$ cat src/rtl/edit_pkg.sv
// Shared constants, state encoding and bus payloads for the character-cell editor.
// Also holds the cursor-advance and cell-address helpers.
package edit_pkg;

    localparam int unsigned COLS      = 20;
    localparam int unsigned ROWS      = 15;
    localparam int unsigned CELL_LOG2 = 5;
    localparam int unsigned CODE_W    = 7;
    localparam int unsigned H_ACTIVE  = 640;
    localparam int unsigned V_ACTIVE  = 480;

    localparam int unsigned MX_W   = 10;
    localparam int unsigned MY_W   = 9;
    localparam int unsigned COL_W  = 5;
    localparam int unsigned ROW_W  = 4;
    localparam int unsigned ADDR_W = 9;
    localparam int unsigned TMO_W  = 20;

    typedef enum logic [1:0] {
        ST_BROWSE = 2'd0,
        ST_EDIT   = 2'd1,
        ST_RECOG  = 2'd2,
        ST_WRITE  = 2'd3
    } state_e;

    typedef struct packed {
        logic [COL_W-1:0] x;
        logic [ROW_W-1:0] y;
    } cursor_t;

    typedef struct packed {
        logic              we;
        logic [ADDR_W-1:0] addr;
        logic [CODE_W-1:0] wdata;
    } buf_wr_t;

    // Row-major step through the grid, wrapping from the last cell to (0,0).
    function automatic cursor_t cursor_advance(input cursor_t c);
        cursor_t n;
        n = c;
        if (c.x == COL_W'(COLS - 1)) begin
            n.x = '0;
            if (c.y == ROW_W'(ROWS - 1)) n.y = '0;
            else                         n.y = c.y + ROW_W'(1);
        end else begin
            n.x = c.x + COL_W'(1);
        end
        return n;
    endfunction

    function automatic logic [ADDR_W-1:0] cell_addr(input cursor_t c);
        return ADDR_W'(c.y) * ADDR_W'(COLS) + ADDR_W'(c.x);
    endfunction

endpackage

$ cat src/rtl/edit_cursor_ctrl_btn_edge.sv
// Rising-edge detector for a mouse button level.
// History resets to 1 so a button held through reset yields no edge.
module btn_edge (
    input  logic clk,
    input  logic rst_n,
    input  logic btn,
    output logic rise_c
);

    logic prev;

    always_ff @(posedge clk or negedge rst_n) begin
        if (!rst_n) prev <= 1'b1;
        else        prev <= btn;
    end

    assign rise_c = btn & ~prev;

endmodule

$ cat src/rtl/edit_cursor_ctrl.sv
// Browse/edit sequencer for the 20x15 character grid: cell selection, canvas clear,
// recogniser handshake with timeout, and text-buffer write with cursor advance.
module edit_cursor_ctrl
    import edit_pkg::*;
#(
    parameter int unsigned RECOG_TIMEOUT = 1048575
) (
    input  logic              clk,
    input  logic              rst_n,
    input  logic [MX_W-1:0]   mouse_x,
    input  logic [MY_W-1:0]   mouse_y,
    input  logic              mouse_left,
    input  logic              mouse_right,
    input  logic              key_enter,
    input  logic              key_esc,
    input  logic              recog_done,
    input  logic [CODE_W-1:0] recog_code,
    output logic              editing,
    output logic [COL_W-1:0]  writing_block_x_pos,
    output logic [ROW_W-1:0]  writing_block_y_pos,
    output logic              canvas_clear,
    output logic              recog_start,
    output logic              buf_we,
    output logic [ADDR_W-1:0] buf_addr,
    output logic [CODE_W-1:0] buf_wdata,
    output logic              recog_err
);

    state_e            state_q, state_d;
    cursor_t           cur_q, cur_d;
    buf_wr_t           buf_q, buf_d;
    logic [TMO_W-1:0]  tmo_q, tmo_d;
    logic              editing_d, clear_d, start_d, err_d;
    logic              left_rise_c, right_rise_c, on_grid_c;

    btn_edge u_left_edge (
        .clk    (clk),
        .rst_n  (rst_n),
        .btn    (mouse_left),
        .rise_c (left_rise_c)
    );

    btn_edge u_right_edge (
        .clk    (clk),
        .rst_n  (rst_n),
        .btn    (mouse_right),
        .rise_c (right_rise_c)
    );

    assign on_grid_c = (mouse_x < MX_W'(H_ACTIVE)) && (mouse_y < MY_W'(V_ACTIVE));

    // Next-state and next-output logic.
    always_comb begin
        state_d  = state_q;
        cur_d    = cur_q;
        tmo_d    = tmo_q;
        err_d    = recog_err;
        clear_d  = 1'b0;
        start_d  = 1'b0;
        buf_d    = buf_q;
        buf_d.we = 1'b0;

        case (state_q)
            ST_BROWSE: begin
                if (left_rise_c && on_grid_c) begin
                    cur_d.x = COL_W'(mouse_x >> CELL_LOG2);
                    cur_d.y = ROW_W'(mouse_y >> CELL_LOG2);
                    clear_d = 1'b1;
                    state_d = ST_EDIT;
                end
            end
            ST_EDIT: begin
                if (key_esc) begin
                    clear_d = 1'b1;
                    state_d = ST_BROWSE;
                end else if (key_enter || right_rise_c) begin
                    start_d = 1'b1;
                    err_d   = 1'b0;
                    tmo_d   = '0;
                    state_d = ST_RECOG;
                end
            end
            ST_RECOG: begin
                // A done in the final counted cycle still wins over the timeout.
                if (recog_done) begin
                    buf_d.we    = 1'b1;
                    buf_d.addr  = cell_addr(cur_q);
                    buf_d.wdata = recog_code;
                    state_d     = ST_WRITE;
                end else if (tmo_q == TMO_W'(RECOG_TIMEOUT - 1)) begin
                    err_d   = 1'b1;
                    state_d = ST_EDIT;
                end else begin
                    tmo_d = tmo_q + TMO_W'(1);
                end
            end
            ST_WRITE: begin
                clear_d = 1'b1;
                cur_d   = cursor_advance(cur_q);
                state_d = ST_EDIT;
            end
            default: state_d = ST_BROWSE;
        endcase

        editing_d = (state_d != ST_BROWSE);
    end

    always_ff @(posedge clk or negedge rst_n) begin
        if (!rst_n) begin
            state_q      <= ST_BROWSE;
            cur_q        <= '0;
            buf_q        <= '0;
            tmo_q        <= '0;
            editing      <= 1'b0;
            canvas_clear <= 1'b0;
            recog_start  <= 1'b0;
            recog_err    <= 1'b0;
        end else begin
            state_q      <= state_d;
            cur_q        <= cur_d;
            buf_q        <= buf_d;
            tmo_q        <= tmo_d;
            editing      <= editing_d;
            canvas_clear <= clear_d;
            recog_start  <= start_d;
            recog_err    <= err_d;
        end
    end

    assign writing_block_x_pos = cur_q.x;
    assign writing_block_y_pos = cur_q.y;
    assign buf_we              = buf_q.we;
    assign buf_addr            = buf_q.addr;
    assign buf_wdata           = buf_q.wdata;

endmodule

$ cat config.mk
export PLATFORM = asap7
export DESIGN_NAME = edit_cursor_ctrl
export DESIGN_NICKNAME = d
export VERILOG_FILES = /design/src/rtl/edit_pkg.sv /design/src/rtl/edit_cursor_ctrl_btn_edge.sv /design/src/rtl/edit_cursor_ctrl.sv
export SDC_FILE = /design/constraint.sdc
export NUM_CORES = 1
export LEC_CHECK = 0
export BUFFER_PORTS_ARGS = -buffer_cell BUFx2_ASAP7_75t_R
export CAP_MARGIN = 20
export CORE_MARGIN = 0.5
export CORE_UTILIZATION = 52
export CORNER = BC
export CTS_BUF_LIST = BUFx8_ASAP7_75t_R
export CTS_CLUSTER_SIZE = 24
export DETAILED_ROUTE_END_ITERATION = 10
export GPL_ROUTABILITY_DRIVEN = 0
export GPL_TIMING_DRIVEN = 0
export PLACE_DENSITY = 0.79
export SYNTH_ARGS = -nofsm -noshare
export SYNTH_HDL_FRONTEND = slang
export SYNTH_SLANG_ARGS = --single-unit
$ cat constraint.sdc
# times in ps, capacitances in fF
create_clock -name clk -period 220 [get_ports clk]
set_input_delay 11 -clock clk [delete_from_list [all_inputs] [get_ports clk]]
set_output_delay 11 -clock clk [all_outputs]
set_load 1 [all_outputs]
==> flow_summary.ini, run 1 <==
[timing]
slew_viol_final = 0
layout_setup_ws_ps = -17.0
fin_skew_ps = 2.70
min_period_over_period_pct = 108
hold_slack_ps = -3.05
finalSetupTns_ps = -37.1
relSlewSlack_pct = 32.4
rsz0062_at_grt = true
clock.fmax_ghz = 4.22
period_needed_ps = 237
finalSetupViolCount = 4
tightest_slew_ps = 216
final_hold_viol_count = 3

[critical_path]
crit-reg2reg-launch = writing_block_y_pos[0]
cp_data_arrival_time_ps = 262
crit_end = buf_addr[5]
r2r_slack_ps = -17
critPathLaunch = writing_block_y_pos[0]
reg2reg_depth = 9
regToRegEndpoint = buf_addr[5]
start_kind = flip-flop
crit_path_max_fanout = 2
worstPathRequired_ps = 245
path_class = flip-flop to flip-flop
end_kind = flip-flop

[cells_and_area]
area.sequential_um2 = 20.5
n_antenna_cell = 0
area_delta_synth_final_pct = 26.2
fin_util_pct = 66.7
layout_common_cells = BUFx2, DFFASRHQNx1, TIEHIx1, INVx1, AO21x1
num-fill-cells = 470
layout.nets = 493
layout_commonest_cell = BUFx2
drive_above_1_share_pct = 37.8
multiInputGateArea_um2 = 20.5

[floorplan]
io_pins = 63
coreArea_um2 = 84.3
die_x_um = 10.3
die_area_um2 = 105
rows = 34
start_util_pct = 52.9
fp.dieH_um = 10.3

[yosys]
ys_types = 35
yosysTopAreaCellShare_pct = 46.0
yosysWarnings = 1
async_reset_ff_share_pct = 100
ys_seq_area_share_pct = 46.0
ys_ff_latch = 54
yosys-top-cells-area = DFFASRHQNx1, AO21x1, INVx1, OA21x2, OAI21x1
yosysTopAreaCell = DFFASRHQNx1
avgSynthCellArea_um2 = 0.141
netlist_instances = 315
synth_area_um2 = 44.5
synthFlopType = DFFASRHQNx1

[power]
power.leakage_nw = 27.5
p_per_area_nw_per_um2 = 31600
ir_drop_uv = 8530
p_total_mw = 1.78

[job]
drv_cap = 0

[routing]
firstDrtPassIters = 4
wl_m3_um = 416
routed_wl_um = 820
wl_per_cell_um = 1.56
drt-m2-wl_um = 308
drtAntennaViolNets = 0
wl_m4_um = 76
viasPerCell = 6.34
drc = 0
first_iter_violations = 105
vias = 3337

[grt]
grt_overflow_total = 0
grt_max_degree = 55
track_usage_pct = 10.3
grt_first_pass_wirelength_um = 1380
grt_pass1_vias = 3163

[cts]
cts_max_level = 2
root_buffer = BUFx8
cts_made_buffers = 5
clk_pin_slew_ps = 13
cts_tree = done
cts.sinks = 54
clkLatencyLatePin_ps = 38
cts_buffer_depth = 2

[run_status]
outcome = finished with violations
violations = hold timing, setup timing

[placement]
pre_cts_slack_ps = -50.0
portBuffers = 52
dp_hpwl_um = 570

[worst_hold_path]
worstHoldPathType = primary input to asynchronous set/reset pin
timing repair:
action / CTS / global route
setup buffers: 4 / 5
hold buffers: 24 / 0
pin swaps: 5 / 5
resized for setup: 1 / 3
setup endpoints to repair: 4 / 4
hold endpoints to repair: 18 / 0
report_power, final:
group          total [mW]  internal (mW)  switching, mW
Sequential          0.593          0.497         0.0960
Clock               0.241          0.126          0.115
Combinational       0.945          0.510          0.434
Total                1.78           1.13          0.646
state kept, by name (all words and copies together), names as in the netlist, 2 cells and up:
register,cells
tmo_q,20
buf_addr,9
buf_wdata,7
writing_block_x_pos,5
writing_block_y_pos,4
state_q,2
synth_stat cells (5+ instances only):
cell type / n
AND2x2: 15
OR4x1: 7
INVx1: 47
NAND2x1: 16
AND3x1: 18
AOI21x1: 6
OR3x1: 18
OA211x2: 9
AND4x1: 5
NOR2x1: 7
DFFASRHQNx1: 54
AO21x1: 26
OR2x2: 7
OAI21x1: 14
BUFx2: 12
OA21x2: 16
logic make-up (layout without fill, tap and decap cells):
group,after synthesis,count (layout),share of synthesized area [%]
AND/OR/NAND/NOR,99,99,20.2
buffers and inverters,65,155,7.82
other,1,54,0.0982
flip-flops,54,54,46.0
AO/OA/AOI/OAI,86,86,22.2
XOR/XNOR,6,6,2.16
adder cells (fa/ha/maj),4,4,1.51
how the worst min path moves through the flow:
stage / startpoint / endpoint / slack, ps
final: rst_n / writing_block_y_pos[3] / -3
after global placement: mouse_left / u_left_edge.prev / 13
after floorplan: rst_n / u_left_edge.prev / -15
after detailed placement: mouse_left / u_left_edge.prev / 13
after global routing: mouse_y[8] / writing_block_y_pos[3] / 0.6
after CTS: mouse_y[8] / writing_block_y_pos[3] / 0.04
area by class of cell:
cell class                      instances  area share (%)
Buffer                                 15            2.18
Tie cell                               54            4.20
Clock inverter                          1           0.130
Tap cell                               68            3.53
Timing Repair Buffer                   85            11.4
Multi-Input combinational cell        195            36.5
Sequential cell                        54            36.4
Clock buffer                            6            1.87
Inverter                               48            3.79
critical path, cell delays in order, from the launching register on:
cell	delay, ps
DFFASRHQNx1	45
OR2x2	22
FAx1	15
INVx1	14
FAx1	26
XNOR2x2	31
XNOR2x2	21
XNOR2x2	25
NAND2x1	7
OA21x2	17
metrics by stage:
stage,instance area (µm²),instances
2_1_floorplan,46.9,368
4_1_cts,55.9,523
3_5_place_dp,52.7,488
5_1_grt,56.2,526
6_report,56.2,526
3_3_place_gp,52.7,488
routing by layer:
metal / part of all wire [%] / GRT usage (%) / vias up
M4: 9.3 / 2.31 / 29
M2: 38 / 24.9 / 1826
M6: 0 / 0 / 0
M1: - / - / 1293
M5: 2.3 / 2.48 / 0
M3: 51 / 20.7 / 189
M7: 0 / 0 / -
(Power assumes the default switching activity.)
==> inputs of run 2 (changes only) <==
--- a/config.mk
+++ b/config.mk
@@ -5,17 +5,17 @@
 export SDC_FILE = /design/constraint.sdc
 export NUM_CORES = 1
 export LEC_CHECK = 0
-export BUFFER_PORTS_ARGS = -buffer_cell BUFx2_ASAP7_75t_R
 export CAP_MARGIN = 20
 export CORE_MARGIN = 0.5
-export CORE_UTILIZATION = 52
+export CORE_UTILIZATION = 55
 export CORNER = BC
 export CTS_BUF_LIST = BUFx8_ASAP7_75t_R
 export CTS_CLUSTER_SIZE = 24
 export DETAILED_ROUTE_END_ITERATION = 10
+export DONT_BUFFER_PORTS = 1
 export GPL_ROUTABILITY_DRIVEN = 0
 export GPL_TIMING_DRIVEN = 0
-export PLACE_DENSITY = 0.79
+export PLACE_DENSITY = 0.76
 export SYNTH_ARGS = -nofsm -noshare
 export SYNTH_HDL_FRONTEND = slang
 export SYNTH_SLANG_ARGS = --single-unit
==> flow_summary.ini, run 2 (same netlist as run 1, synthesis figures left out) <==
[cells_and_area]
num-fill-cells = 422
drive_above_1_share_pct = 33.6
multiInputGateArea_um2 = 20.5
area_delta_synth_final_pct = 21.4
regMostFlops = tmo_q
layout.nets = 465
design_area_um2 = 54.1
layout_common_cells = BUFx2, DFFASRHQNx1, TIEHIx1, INVx1, AO21x1
area.sequential_um2 = 20.5
fin_util_pct = 68.1
largest_register_ffs = 20
layout_commonest_cell = BUFx2
n_antenna_cell = 0

[placement]
portBuffers = 0
placed_area_um2 = 48.8
pre_cts_slack_ps = -47.6
dp_hpwl_um = 551

[routing]
viasPerCell = 6.67
first_iter_violations = 56
drc = 0
routed_wl_um = 794
drtAntennaViolNets = 0
firstDrtPassIters = 3
wl_per_cell_um = 1.60
vias = 3315

[power]
power.leakage_nw = 26.3
ir_drop_uv = 10000
p_per_area_nw_per_um2 = 31200

[cts]
cts.sinks = 54
cts_max_level = 2
cts_buffer_depth = 2
cts_made_buffers = 5
clk_pin_slew_ps = 16
cts_tree = done
clkLatencyLatePin_ps = 38
root_buffer = BUFx8

[timing]
rsz0062_at_grt = true
finalSetupTns_ps = -24.0
slew_viol_final = 0
hold_slack_ps = 0.314
fin_skew_ps = 2.83
relSlewSlack_pct = 44.2
tightest_slew_ps = 179
period_needed_ps = 241
final_hold_viol_count = 0
finalSetupViolCount = 2
min_period_over_period_pct = 109
layout_setup_ws_ps = -20.8
clock.fmax_ghz = 4.15

[grt]
grt_pass1_vias = 2947
grt_first_pass_wirelength_um = 1320
grt_overflow_total = 0
grt_max_degree = 55
track_usage_pct = 10.2

[critical_path]
start_kind = flip-flop
worstPathRequired_ps = 245
end_kind = flip-flop
crit_path_max_fanout = 3
path_class = flip-flop to flip-flop
cp_data_arrival_time_ps = 266
r2r_slack_ps = -21

[run_status]
violations = setup timing
outcome = finished with violations

[floorplan]
fp.dieH_um = 10.0
start_util_pct = 56.1
io_pins = 63
die_area_um2 = 100
die_x_um = 10.0
coreArea_um2 = 79.4
rows = 33

[worst_hold_path]
worstHoldPathType = primary input to flip-flop

[job]
drv_cap = 0
-- run 2: area by class of cell --
class	instances	area share [%]
buffer	15	2.27
clock buffer	5	1.62
clock inverter	3	0.539
inverter	48	3.91
multi-input combinational	195	38.0
sequential	54	37.9
tap	66	3.56
tie	54	4.37
timing repair buffer	57	7.87
-- run 2: where the power goes --
group	switching (mW)	internal (mW)
Clock	0.135	0.114
Combinational	0.409	0.438
Sequential	0.0942	0.496
-- run 2: metal layers --
metal	wire (µm)	track usage, %	vias up
M3	393	20.7	245
M4	91	3.01	28
M2	288	24.1	1804
M5	20	2.14	0
M7	0	0	-
M1	-	-	1238
M6	0	0	0
-- run 2: repair_timing --
action,4_1_cts,5_1_grt
endpoints found under the hold margin,76,0
gates resized for setup,1,0
pin swaps,3,4
setup endpoints to repair,4,4
setup buffers,3,5
hold buffers,50,0
-- run 2: path summary, 6_finish.rpt --
kind	startpoint	end	cells after the start
max	writing_block_y_pos[0]	buf_addr[5]	9
min	mouse_x[9]	canvas_clear	3
max reg2reg	writing_block_y_pos[0]	buf_addr[5]	9
min reg2reg	tmo_q[10]	tmo_q[10]	1
max in group asynchronous	rst_n	u_left_edge.prev	1
min in group asynchronous	rst_n	tmo_q[15]	1
-- run 2: metrics by stage --
step	instances	total power, mW
2_1_floorplan	368	1.28
3_3_place_gp	434	1.34
3_5_place_dp	434	1.35
4_1_cts	495	1.68
5_1_grt	497	1.74
6_report	497	1.69
-- run 2: critical path: stages, from the launching register on --
cell and delay, ps:
DFFASRHQNx1 44, OR2x2 22, FAx1 16, INVx1 14, FAx1 29, XNOR2x2 32
XNOR2x2 21, XNOR2x2 25, NAND2x1 7, OA21x2 17
